$ cat src/rtl/mux_scan_serializer.sv
// rtl/mux_scan_serializer.sv - sequencer that scans a word through an external 16:1 mux into a serial stream
// One word is held on mux_data while the select walks every channel; returned bits leave on a ready/valid stream.

module mux_scan_serializer #(
   parameter bit MSB_FIRST = 1'b1,
   parameter int WIDTH     = 16,
   parameter int SEL_W     = 4
) (
   input  logic             clk,
   input  logic             rst,
   input  logic [WIDTH-1:0] in_word,
   input  logic             in_valid,
   output logic             in_ready,
   output logic [WIDTH-1:0] mux_data,
   output logic [SEL_W-1:0] mux_sel,
   input  logic             mux_out,
   output logic             ser_bit,
   output logic             ser_valid,
   output logic             ser_last,
   input  logic             ser_ready,
   output logic             busy
);

   typedef enum logic [1:0] {
      IDLE  = 2'd0,
      SCAN  = 2'd1,
      DRAIN = 2'd2
   } state_t;

   localparam logic [SEL_W-1:0] CNT_MAX = SEL_W'(WIDTH - 1);

   state_t           state_q, state_d;
   logic [WIDTH-1:0] word_q, word_d;
   logic [SEL_W-1:0] cnt_q, cnt_d;
   logic             ser_bit_q, ser_bit_d;
   logic             ser_valid_q, ser_valid_d;
   logic             ser_last_q, ser_last_d;
   logic             slot_open;

   // A new bit may be captured only when the output register is empty or being consumed.
   assign slot_open = !ser_valid_q || ser_ready;

   always_comb begin
      state_d     = state_q;
      word_d      = word_q;
      cnt_d       = cnt_q;
      ser_bit_d   = ser_bit_q;
      ser_valid_d = ser_valid_q;
      ser_last_d  = ser_last_q;
      case (state_q)
         IDLE: begin
            if (in_valid) begin
               word_d  = in_word;
               cnt_d   = '0;
               state_d = SCAN;
            end
         end
         SCAN: begin
            if (slot_open) begin
               ser_bit_d   = mux_out;
               ser_valid_d = 1'b1;
               ser_last_d  = (cnt_q == CNT_MAX);
               if (cnt_q == CNT_MAX) begin
                  cnt_d   = '0;
                  state_d = DRAIN;
               end else begin
                  cnt_d = cnt_q + 1'b1;
               end
            end
         end
         DRAIN: begin
            if (ser_ready) begin
               ser_valid_d = 1'b0;
               ser_last_d  = 1'b0;
               state_d     = IDLE;
            end
         end
         default: begin
            state_d     = IDLE;
            ser_valid_d = 1'b0;
            ser_last_d  = 1'b0;
         end
      endcase
   end

   always_ff @(posedge clk or posedge rst) begin
      if (rst) begin
         state_q     <= IDLE;
         word_q      <= '0;
         cnt_q       <= '0;
         ser_bit_q   <= 1'b0;
         ser_valid_q <= 1'b0;
         ser_last_q  <= 1'b0;
      end else begin
         state_q     <= state_d;
         word_q      <= word_d;
         cnt_q       <= cnt_d;
         ser_bit_q   <= ser_bit_d;
         ser_valid_q <= ser_valid_d;
         ser_last_q  <= ser_last_d;
      end
   end

   assign in_ready  = (state_q == IDLE);
   assign busy      = (state_q != IDLE);
   assign mux_data  = word_q;
   assign mux_sel   = MSB_FIRST ? (CNT_MAX - cnt_q) : cnt_q;
   assign ser_bit   = ser_bit_q;
   assign ser_valid = ser_valid_q;
   assign ser_last  = ser_last_q;

endmodule

$ cat config.mk
export PLATFORM = asap7
export DESIGN_NAME = mux_scan_serializer
export DESIGN_NICKNAME = d
export VERILOG_FILES = /design/src/rtl/mux_scan_serializer.sv
export SDC_FILE = /design/constraint.sdc
export NUM_CORES = 1
export LEC_CHECK = 0
export BUFFER_PORTS_ARGS = -buffer_cell BUFx2_ASAP7_75t_R
export CAP_MARGIN = 20
export CORE_MARGIN = 1.2
export CORE_UTILIZATION = 25
export CORNER = BC
export DETAILED_ROUTE_END_ITERATION = 12
export PLACE_DENSITY = 0.48
export SYNTH_ARGS = -nofsm -noshare
export SYNTH_HDL_FRONTEND = slang
export SYNTH_SLANG_ARGS = --single-unit
$ cat constraint.sdc
# times in ps, capacitances in fF
create_clock -name clk -period 186 [get_ports clk]
set_clock_uncertainty 20 [all_clocks]
set_input_delay 46.5 -clock clk [delete_from_list [all_inputs] [get_ports clk]]
set_output_delay 46.5 -clock clk [all_outputs]
set_load 1 [all_outputs]
# After elaboration in Yosys (flattened, before gate mapping)
# Cells that the tools add are included.
# totals
reg_bits	25
inputBits	21
out_inout_bits	25
elab_cells	40
# op_classes
add_sub_neg	2
eq_ne	7
muxes	14
n_bitwise	1
n_reduce_logical	10
# op_table
cell	n
$mux W4	3
$mux W2	4
$ne A2 B2 Y1 const B	4
$pmux W4 S2	1
$pmux W1 S3	2
$pmux W2 S3	1
$reduce_and A3 Y1	2
$add A4 B1 Y4 const B	1
$eq A4 B4 Y1 const B	1
$reduce_and A2 Y1	2
$reduce_and A4 Y1	1
$reduce_bool A2 Y1	2
$sub A4 B4 Y4 const A	1
$mux W1	3
$eq A2 B1 Y1 const B	1
$eq A2 B2 Y1 const B	1
$logic_not A2 Y1	1
$logic_not A1 Y1	1
$logic_or A1 B1 Y1	1
$not A1 Y1	1

# Longest topological paths before layout
# Gate-level depths: netlist (run 1).
# depth
depth_word	4
depth_mapped	6
mapped_depth_nobuf	4

# Worst setup path before layout (run 1)
# Ideal clock, no wire load.
# synth_timing
path_kind	reg-to-reg
from	reg cnt_q[0]
to	reg state_q[0]
setup_ps	5.9
arrival_time_ps	152.8
required_ps	160.1
setup_slack_ps	7.2
stages_incl_launch_ff	5
n_path_buf	0
synth_period_minus_slack_ps	178.8
path_cell_list	DFFASRHQNx1 OR3x2 OR2x6 OR3x1 OA211x2
# synth_via
elab_chain_len	3
# synth_rtl
item	line_no	text
start: declaration	34	logic [SEL_W-1:0] cnt_q, cnt_d;
start signal: assignment	97	cnt_q <= cnt_d;
$eq A4 B4 Y1	63	if (cnt_q == CNT_MAX) begin
$ne A2 B2 Y1 (no source line)	--	
$reduce_and A4 Y1 (no source line)	--	
end signal: assignment	95	state_q <= state_d;
end: declaration	32	state_t state_q, state_d;
# Every way passes these cells.
# A chain may end at the register's enable or synchronous reset.

# Worst setup path in the final report (run 1)
# layout_timing
from	reg state_q[1]
to	out busy
# layout_via
elab_chain_len	1
# layout_rtl
item	line_no	text
$reduce_bool A2 Y1	105	assign busy = (state_q != IDLE);
end: declaration	21	output logic busy
# Every way passes these cells.

==> results by group, run 1 <==
Finish
  – Non-Filler Instances: 283
  – # nets final: 245
  – Area delta synth->final: 52.03%
  – Ant. Diodes: 0
  – Final Cell Area: 26.71 sq um
  – Most common cell after layout, fill and taps aside: BUFx2
  – Share of post-route cells with drive strength above 1: 53.81%
  – Most frequent cells in the layout: BUFx2 (60), BUFx3 (27), DFFASRHQNx1 (25), TIEHIx1 (25), INVx1 (21)
  – Final design utilization: 39.65%

Route
  – M3 WL: 186 um
  – First-pass detailed-route iteration total: 3
  – Drt first-iter violations: 43
  – Drt via density: 5.057
  – Total wire length: 414 um
  – Detailed-route via count: 1,431
  – DRC: 0
  – Post-route ant nets: 0
  – Drt wl/cell: 1.463 um
  – M2 wire length: 164 um
  – M4 routed WL: 43 um

Timing
  – Max transition margin: 82.52%
  – Max-slew violation count: 0
  – Setup slack after layout: -3.642 ps
  – Max Clk Rate: 5273 MHz
  – Setup TNS: -5.496 ps
  – Setup-failing EPs final: 2
  – Hold Slack: 2.069 ps
  – Fin crit share: 102.0%
  – RSZ-0062 raised after global routing: true
  – Minimum clock period: 189.6 ps
  – Hold Fails Final Rpt: 0
  – Worst Tran Pin Value: 55.95 ps

Logic synthesis
  – Gate Count Post-Synth: 117
  – Synth warnings: 1
  – Register area share after synthesis: 53.94%
  – Synth area leaders: DFFASRHQNx1 (54%), OA21x2 (10%), AO21x1 (8.5%)
  – Synth cell types: 27
  – Post-synth top area cell: DFFASRHQNx1
  – Post-Syn Area: 17.57 sq um
  – Top cell type's share of synthesized area: 53.94%
  – Mean Syn Cell Area: 0.1502 sq um
  – Number of synthesized register bits: 25

Global routing
  – Total GRT Usage: 4.270%
  – Vias in the first global route: 1,326
  – Gr ovfl total: 0
  – Largest net degree at the start of global routing: 26
  – First-pass GRT wire length: 630 um

Clock tree
  – Clk sinks: 25
  – Root buffer selected by CTS: BUFx2
  – Clock Tree Buf Depth: 2
  – CTS tree: built
  – Worst-Skew Late Latency: 36 ps
  – Clock transition at the registers of the reported paths: 31 ps
  – CTS buffer count: 3
  – H-Tree Depth: 1

Worst setup path
  – Crit path required time: 120 ps
  – CP max FO: 4
  – Setup crit start kind: flop
  – CP endpoint kind: output pin
  – Critical Path AT: 123 ps
  – Critical path class: reg -> out

Floorplan
  – Area of the die: 116.3 sq um
  – Ports: 46
  – Die X: 10.78 um
  – Die H: 10.78 um
  – Starting Density: 26.08%
  – Core area: 67.36 sq um
  – Row count: 30

Place
  – Placed Area: 24.13 sq um
  – Port buffer count: 45
  – Gpl congestion: 0.5202
  – Placed Cells: 252
  – Post-DP HPWL: 295.8 um

Power
  – PwrDens: 41,860 mW/mm^2
  – P_int: 752.2 uW
  – Gate power share: 56.9%
  – Power share of the clock group: 8.0%
  – Switch share: 32.72%
  – Net Sw Power: 365.8 uW
  – Seq pwr share: 35.1%
  – Max VDD drop: 6.661 mV
  – Lkg Pwr: 13.28 nW

Outcome
  – Status: complete, but fails checks
  – Failing checks: setup timing

Run
  – Max-Cap Viols: 0

Hold path
  – Hold Crit Class: in -> reg
==> Yosys cell counts <==
| cell type | count |
|---|---|
| AOI22x1 | 1 |
| OAI21x1 | 4 |
| OR2x6 | 1 |
| BUFx4f | 1 |
| BUFx2 | 3 |
| INVx2 | 1 |
| AO21x1 | 17 |
| AND3x1 | 1 |
| OA211x2 | 3 |
| OR3x2 | 1 |
| NOR2x2 | 1 |
| AND3x2 | 1 |
| NAND2x1 | 1 |
| BUFx6f | 2 |
| BUFx3 | 1 |
| INVx1 | 23 |
| OR3x1 | 4 |
| TIEHIx1 | 1 |
| OR2x2 | 1 |
| AOI21x1 | 1 |
| OAI22x1 | 1 |
| AND2x4 | 1 |
| AO32x1 | 1 |
| DFFASRHQNx1 | 25 |
| NAND2x2 | 1 |
| OA21x2 | 18 |
| AOI211x1 | 1 |
==> path summary, 6_finish.rpt <==
kind                                              from                  endpoint  slack [ps]  cells after the start
max in group asynchronous                          rst  mux_data[13]$_DFFE_PP0P_         123                      3
min in group asynchronous                          rst     ser_valid$_DFFE_PP0P_           7                      3
worst min-delay path                        in_word[9]   mux_data[9]$_DFFE_PP0P_           2                      2
worst min register to register    ser_last$_DFFE_PP0P_      ser_last$_DFFE_PP0P_          20                      1
worst max-delay path            state_q[1]$_DFFE_PP0P_                      busy          -4                      3
worst max register to register  state_q[1]$_DFFE_PP0P_  mux_data[15]$_DFFE_PP0P_         0.3                      6
==> per-layer routing <==
metal  global-route usage (%)  up-vias  part of all wire (%)
M3                      8.249       73                    45
M1                          -      567                     -
M6                          0        0                     0
M4                      1.736       21                    10
M5                      1.691        0                   4.6
M2                      9.202      770                    40
M7                          0        -                     0
==> power groups by stage <==
stage	clock (mW)	combinational, mW	sequential (mW)
after floorplan	0	0.381	0.415
after global placement	0	0.576	0.401
after detailed placement	0	0.576	0.401
after CTS	0.0925	0.615	0.390
after global routing	0.0980	0.672	0.399
final	0.0894	0.636	0.393
==> sequential cells by signal, indices dropped and copies added, names as in the netlist <==
register	flops
state_q	2
cnt_q	4
ser_bit	1
ser_last	1
ser_valid	1
mux_data	16
==> kinds of logic after synthesis <==
family | synth area share [%]
buffers and inverters | 10.12
AND/OR/NAND/NOR | 8.133
AO/OA/AOI/OAI | 27.55
other | 0.2490
flip-flops | 53.94
==> worst max-delay path, stage by stage (launching register included) <==
cell and delay, ps:
DFFASRHQNx1 49, AND2x4 21, INVx2 5, BUFx3 11
==> repair_timing <==
action                                 4_1_cts  5_1_grt
gates resized for setup                      4        2
hold buffers                                 0       13
setup endpoints to repair                    4       15
pin swaps                                    1        1
endpoints found under the hold margin        0       13
cloned                                       0        1
setup buffers                                7        8
==> area by class of cell <==
class                   instances  area (sq um)
clock buffers                   4        0.2916
fillers                       369         40.65
inverters                      24         1.094
multi-input cells              60         6.269
flip-flops and latches         25         9.477
well taps                      60         1.750
tie cells                      25         1.094
repair buffers                 85         6.736
==> stage by stage <==
step                power [mW]  worst slack (ps)
finish                   1.118            -3.642
global route             1.168            -9.849
detailed placement      0.9769             6.206
CTS                      1.098            -4.517
floorplan               0.7965             7.224
global placement        0.9774             6.744
No activity file was read; power rests on OpenSTA's default activity.
==> inputs of run 2 (changes only) <==
ABC_AREA = 1   (was default)
==> run 2 against run 1 <==
The run still ends with setup timing unresolved. Power is 3.0% lower. Sequential share of layout area increased by 0.31 points. Worst setup slack got worse by 5.6 ps. Global-route usage shrank 0.16 points. Critical path type unchanged. Largest power group unchanged.
==> results by group, run 2 <==
Route
  – M4 routed WL: 31 um (-28%)
  – Drt first-iter violations: 30 (-30%)
  – M3 WL: 166 um (-11%)
  – Drt wl/cell: 1.401 um (-4.3%)
  – Drt via density: 4.819 (-4.7%)
  – Post-route ant nets: 0 (unchanged)
  – First-pass detailed-route iteration total: 3 (unchanged)
  – M2 wire length: 182 um (+11%)
  – DRC: 0 (unchanged)
  – Detailed-route via count: 1,359 (-5.0%)
  – Total wire length: 395 um (-4.6%)

Worst setup path
  – CP endpoint kind: output pin
  – Worst path max stage delay: 54 ps (+5 ps)
  – Setup crit start kind: flop
  – Crit path required time: 120 ps (about the same)
  – Slowest CP cell: DFFASRHQNx1
  – Critical path class: reg -> out
  – CP max FO: 3 (-1)
  – Cell Chain, Critical Path: NAND2x2 > INVx4 > BUFx6f
  – Critical Path AT: 129 ps (+6 ps)

Power
  – Seq pwr share: 32.7% (-2.4 points)
  – PwrDens: 40,950 mW/mm^2 (-2.2%)
  – Switch share: 38.32% (+5.6 points)
  – Gate power share: 58.8% (+1.9 points)
  – Tot Pwr: 1.084 mW (-3.0%)
  – P_int: 668.8 uW (-11%)
  – Power share of the clock group: 8.6% (+0.6 points)
  – Max VDD drop: 6.647 mV (-0.20%)
  – Net Sw Power: 415.5 uW (+14%)
  – Lkg Pwr: 12.73 nW (-4.1%)

Place
  – Port buffer count: 45 (unchanged)
  – Placed Area: 24.65 sq um (+2.2%)
  – Post-DP HPWL: 307.2 um (+3.9%)
  – Place WS: 6.491 ps (+0.2852 ps)
  – Placed Cells: 263 (+4.4%)
  – Gpl congestion: 0.5021 (-3.5%)

Floorplan
  – Starting Density: 26.45% (+0.37 points)
  – Die X: 10.90 um (+1.1%)
  – Area of the die: 118.7 sq um (+2.1%)
  – Die H: 10.90 um (+1.1%)
  – Row count: 30 (unchanged)
  – Core area: 68.23 sq um (+1.3%)
  – Ports: 46 (unchanged)

Logic synthesis
  – Mean Syn Cell Area: 0.1410 sq um (-6.1%)
  – Top cell type's share of synthesized area: 52.50% (-1.4 points)
  – Synth area leaders: DFFASRHQNx1 (53%), AO21x1 (8.7%), AND3x1 (7.8%)
  – Number of synthesized register bits: 25 (unchanged)
  – Top-count cell post-synth: DFFASRHQNx1
  – Post-synthesis adder-cell area fraction: 0% (unchanged)
  – Register area share after synthesis: 52.50% (-1.4 points)
  – Most used DFF post-synth: DFFASRHQNx1
  – Post-Syn Area: 18.05 sq um (+2.7%)
  – Gate Count Post-Synth: 128 (+9.4%)
  – Synth warnings: 1 (unchanged)
  – Main combinational cell family by area after synthesis: simple AND/OR/NAND/NOR gates
  – Post-synth top area cell: DFFASRHQNx1
  – Post-synth ARST share: 100.0% (unchanged)
  – Compound-Gate Fraction of Synth Area: 14.78% (-13 points)
  – XOR/XNOR Fraction of Synth Area: 0.8885% (+0.89 points)
  – Leading cell types by count after synthesis: DFFASRHQNx1 (25), INVx1 (24), AO21x1 (18)
  – Synth cell types: 21 (-22%)
  – Simple-Gate Fraction of Synth Area: 22.54% (+14 points)

Clock tree
  – Clock transition at the registers of the reported paths: 36 ps (+5 ps)
  – Clock Tree Buf Depth: 2 (unchanged)
  – Clk sinks: 25 (unchanged)
  – CTS tree: built
  – Root buffer selected by CTS: BUFx2
  – CTS buffer count: 3 (unchanged)
  – Worst-Skew Late Latency: 38 ps (+2 ps)
  – H-Tree Depth: 1 (unchanged)

Timing
  – Setup-failing EPs final: 2 (unchanged)
  – Fin crit share: 105.0% (+3.0 points)
  – Max transition margin: 81.73% (-0.78 points)
  – Minimum clock period: 195.2 ps (+5.598 ps)
  – RSZ-0062 raised after global routing: true
  – Max Clk Rate: 5122 MHz (-2.9%)
  – Worst Tran Pin Value: 58.45 ps (+2.501 ps)
  – Hold Slack: 3.144 ps (+1.076 ps)
  – Hold Fails Final Rpt: 0 (unchanged)
  – Max-slew violation count: 0 (unchanged)
  – Setup slack after layout: -9.240 ps (-5.598 ps)
  – Setup TNS: -16.78 ps (-11.29 ps)

Finish
  – Ant. Diodes: 0 (unchanged)
  – Most common cell after layout, fill and taps aside: BUFx2
  – Most frequent cells in the layout: BUFx2 (46), DFFASRHQNx1 (25), TIEHIx1 (25), BUFx3 (25), INVx1 (24)
  – # nets final: 244 (-0.41%)
  – Final Cell Area: 26.48 sq um (-0.87%)
  – Share of post-route cells with drive strength above 1: 38.29% (-16 points)
  – Final design utilization: 38.80% (-0.85 points)
  – Non-Filler Instances: 282 (-0.35%)
  – Max reg flops: 16 (unchanged)
  – Area delta synth->final: 46.69%

Global routing
  – Largest net degree at the start of global routing: 26 (unchanged)
  – Gr ovfl total: 0 (unchanged)
  – First-pass GRT wire length: 628 um (-0.32%)
  – Vias in the first global route: 1,278 (-3.6%)
  – Total GRT Usage: 4.105% (-0.16 points)

Run
  – Max-Cap Viols: 0 (unchanged)

Hold path
  – Hold Crit Class: in -> async

Outcome
  – Failing checks: setup timing
  – Status: complete, but fails checks
## run 2: changes by cell type after synthesis, sizes merged, moves of 5 or more
cell | before | now
OA21 | 18 | 1
NAND2 | 2 | 15
AND3 | 2 | 16
NOR2 | 1 | 9
OR3 | 5 | 0
## run 2: cell type report
class,instances,area [sq um]
repair buffers,70,5.613
clock inverters,1,0.08748
multi-input cells,71,6.955
inverters,27,1.283
well taps,60,1.750
flip-flops and latches,25,9.477
tie cells,25,1.094
fillers,378,41.76
clock buffers,3,0.2187
## run 2: worst paths after layout
path | startpoint | endpoint | slack, ps | cells after the start
max | state_q[0]$_DFFE_PP0P_ | in_ready | -9 | 3
min | rst | mux_data[8]$_DFFE_PP0P_ | 3 | 3
max reg2reg | state_q[0]$_DFFE_PP0P_ | cnt_q[0]$_DFFE_PP0P_ | 5 | 7
min reg2reg | ser_last$_DFFE_PP0P_ | ser_last$_DFFE_PP0P_ | 19 | 1
max in group asynchronous | rst | state_q[0]$_DFFE_PP0P_ | 122 | 3
min in group clk | in_word[3] | mux_data[3]$_DFFE_PP0P_ | 4 | 3
## run 2: power by group through the flow
stage / Sequential [mW] / Combinational, mW / Clock (mW)
CTS: 0.354 / 0.614 / 0.0967
detailed placement: 0.364 / 0.562 / 0
floorplan: 0.371 / 0.365 / 0
global route: 0.360 / 0.675 / 0.101
finish: 0.354 / 0.637 / 0.0930
global placement: 0.364 / 0.563 / 0
## run 2: repair_timing
action	in CTS	in global routing
pin swaps	1	4
setup buffers	7	8
hold buffers	1	0
gates resized for setup	4	3
setup endpoints to repair	4	27
cloned	0	0
endpoints found under the hold margin	1	0
## run 2: critical path: cells and delay by family (launching register included)
family	cells	cell delay [ps]
buf+inv	2	19
flops	1	54
simple gates	1	18
## run 2: layer usage
metal	share of wire (%)	GRT usage, %
M2	46	9.760
M3	42	7.297
M4	7.8	2.028
M5	3.5	0.9976
M6	0	0
M7	0	0
## run 2: logic make-up after synthesis
group,count (synthesis)
compound gates,27
simple gates,43
xor+xnor,1
other cells,1
flops,25
buf+inv,31
==> inputs of run 3 (changes only) <==
RECOVER_POWER = 50   (was default)
==> run 3 against run 2 <==
The flow still finishes with violations (setup timing). Worst setup slack unchanged. Global-route usage unchanged. Routed wire length unchanged. Highest routed layer unchanged. First-iteration DRC count unchanged. Largest cell class unchanged. Fmax unchanged. Critical path type unchanged. Non-clock buffer count unchanged.
==> results by group, run 3 (synthesis gave the netlist of run 2 again) <==
Global routing
  – Total GRT Usage: 4.105% (unchanged)
  – Vias in the first global route: 1,278 (unchanged)
  – First-pass GRT wire length: 628 um (unchanged)
  – Gr ovfl total: 0 (unchanged)
  – Largest net degree at the start of global routing: 26 (unchanged)

Power
  – Power share of the clock group: 8.6% (about the same)
  – Seq pwr share: 32.7% (about the same)
  – P_int: 668.7 uW (about the same)
  – Max VDD drop: 6.648 mV (about the same)
  – Gate power share: 58.8% (about the same)
  – Lkg Pwr: 12.71 nW (-0.17%)
  – Switch share: 38.33% (about the same)
  – PwrDens: 40,970 mW/mm^2 (about the same)
  – Net Sw Power: 415.5 uW (about the same)

Floorplan
  – Die H: 10.90 um (unchanged)
  – Starting Density: 26.45% (unchanged)
  – Row count: 30 (unchanged)
  – Core area: 68.23 sq um (unchanged)
  – Ports: 46 (unchanged)
  – Area of the die: 118.7 sq um (unchanged)
  – Die X: 10.90 um (unchanged)

Run
  – Max-Cap Viols: 0 (unchanged)

Finish
  – Non-Filler Instances: 282 (unchanged)
  – Most frequent cells in the layout: BUFx2 (47), DFFASRHQNx1 (25), TIEHIx1 (25)
  – Ant. Diodes: 0 (unchanged)
  – Most common cell after layout, fill and taps aside: BUFx2
  – Share of post-route cells with drive strength above 1: 38.29% (unchanged)
  – Max reg flops: 16 (unchanged)
  – Register area: 9.477 sq um (unchanged)
  – FILL cells: 379 (+0.26%)
  – # nets final: 244 (unchanged)
  – Area delta synth->final: 46.61% (about the same)
  – Area of the multi-input gates: 6.955 sq um (unchanged)

Place
  – Gpl congestion: 0.5021 (unchanged)
  – Placed Cells: 263 (unchanged)
  – Post-DP HPWL: 307.2 um (unchanged)
  – Port buffer count: 45 (unchanged)

Timing
  – Minimum clock period: 195.2 ps (unchanged)
  – Setup-failing EPs final: 2 (unchanged)
  – Max Clk Rate: 5122 MHz (unchanged)
  – Hold Fails Final Rpt: 0 (unchanged)
  – Max-slew violation count: 0 (unchanged)
  – RSZ-0062 raised after global routing: true
  – Setup slack after layout: -9.240 ps (unchanged)
  – Worst Tran Pin Value: 83.04 ps (+24.59 ps)
  – Fin crit share: 105.0% (unchanged)
  – Setup TNS: -16.78 ps (unchanged)
  – Max transition margin: 74.05% (-7.7 points)

Route
  – First-pass detailed-route iteration total: 3 (unchanged)
  – DRC: 0 (unchanged)
  – Drt first-iter violations: 30 (unchanged)
  – Post-route ant nets: 0 (unchanged)
  – Detailed-route via count: 1,359 (unchanged)
  – Drt via density: 4.819 (unchanged)
  – Drt wl/cell: 1.401 um (unchanged)
  – Total wire length: 395 um (unchanged)

Clock tree
  – Root buffer selected by CTS: BUFx2
  – Clk sinks: 25 (unchanged)
  – H-Tree Depth: 1 (unchanged)
  – Clock Tree Buf Depth: 2 (unchanged)
  – CTS buffer count: 3 (unchanged)
  – Worst-Skew Late Latency: 38 ps (about the same)
  – Clock transition at the registers of the reported paths: 36 ps (about the same)
  – CTS tree: built

Worst setup path
  – Critical Path AT: 129 ps (about the same)
  – Crit path required time: 120 ps (about the same)
  – Critical path class: reg -> out
  – CP endpoint kind: output pin
  – Setup crit start kind: flop
  – CP max FO: 3 (unchanged)

Outcome
  – Status: complete, but fails checks
  – Failing checks: setup timing

Hold path
  – Hold Crit Class: in -> reg
==> run 3: changes by cell type in the layout (fill, tap and decap cells not counted) <==
| cell | delta |
|---|---|
| BUFx2 | +1 |
| BUFx3 | -1 |
==> run 3: stage by stage <==
step | power, mW | utilization [%] | cell area [sq um] | hold WS [ps] | setup WS, ps
2_1_floorplan | 0.7366 | - | 19.10 | 16.93 | 7.620
6_report | 1.084 | 38.78 | 26.46 | 3.914 | -9.240
4_1_cts | 1.065 | 37.80 | 25.79 | 3.827 | -9.844
3_3_place_gp | 0.9267 | 36.13 | 24.65 | 18.60 | 6.396
3_5_place_dp | 0.9258 | 36.13 | 24.65 | 18.88 | 6.491
5_1_grt | 1.136 | 38.78 | 26.46 | 1.089 | -13.94
==> run 3: path summary, 6_finish.rpt <==
| kind | from | end | slack [ps] | cells past startpoint |
|---|---|---|---|---|
| max in group asynchronous | rst | state_q[0]$_DFFE_PP0P_ | 112 | 3 |
| min reg2reg | ser_last$_DFFE_PP0P_ | ser_last$_DFFE_PP0P_ | 19 | 1 |
| max reg2reg | state_q[0]$_DFFE_PP0P_ | cnt_q[0]$_DFFE_PP0P_ | 5 | 7 |
| min in group asynchronous | rst | mux_data[8]$_DFFE_PP0P_ | 10 | 3 |
| min | in_word[3] | mux_data[3]$_DFFE_PP0P_ | 4 | 3 |
| max | state_q[0]$_DFFE_PP0P_ | in_ready | -9 | 3 |
==> run 3: per-layer routing <==
| metal | routed length, um | GRT usage [%] | vias to the layer above |
|---|---|---|---|
| M7 | 0 | 0 | - |
| M6 | 0 | 0 | 0 |
| M5 | 14 | 0.9976 | 0 |
| M4 | 31 | 2.028 | 19 |
| M3 | 166 | 7.297 | 67 |
| M2 | 182 | 9.760 | 714 |
| M1 | - | - | 559 |
==> run 3: final cells by class <==
cell class | instances | share of cell area [%]
well taps | 60 | 6.612
clock inverters | 1 | 0.3306
flip-flops and latches | 25 | 35.81
clock buffers | 3 | 0.8264
repair buffers | 70 | 21.16
tie cells | 25 | 4.132
inverters | 27 | 4.848
multi-input cells | 71 | 26.28
==> run 3: worst max-delay path, stage by stage (launching register included) <==
cell and delay, ps:
DFFASRHQNx1 54, NAND2x2 18, INVx4 7, BUFx6f 12
==> run 3: timing repair <==
action                                  CTS  global route
setup buffers                             7             8
pin swaps                                 1             4
hold buffers                              1             0
endpoints found under the hold margin     1             0
endpoints found under the setup margin    4            27
gates resized for setup                   4             3
==> run 3: power by group through the flow <==
stage	logic (mW)	clock network, mW	registers (mW)
after CTS	0.614	0.0967	0.354
final	0.637	0.0930	0.354
after floorplan	0.365	0	0.371
after detailed placement	0.562	0	0.364
after global routing	0.674	0.101	0.360
after global placement	0.563	0	0.364
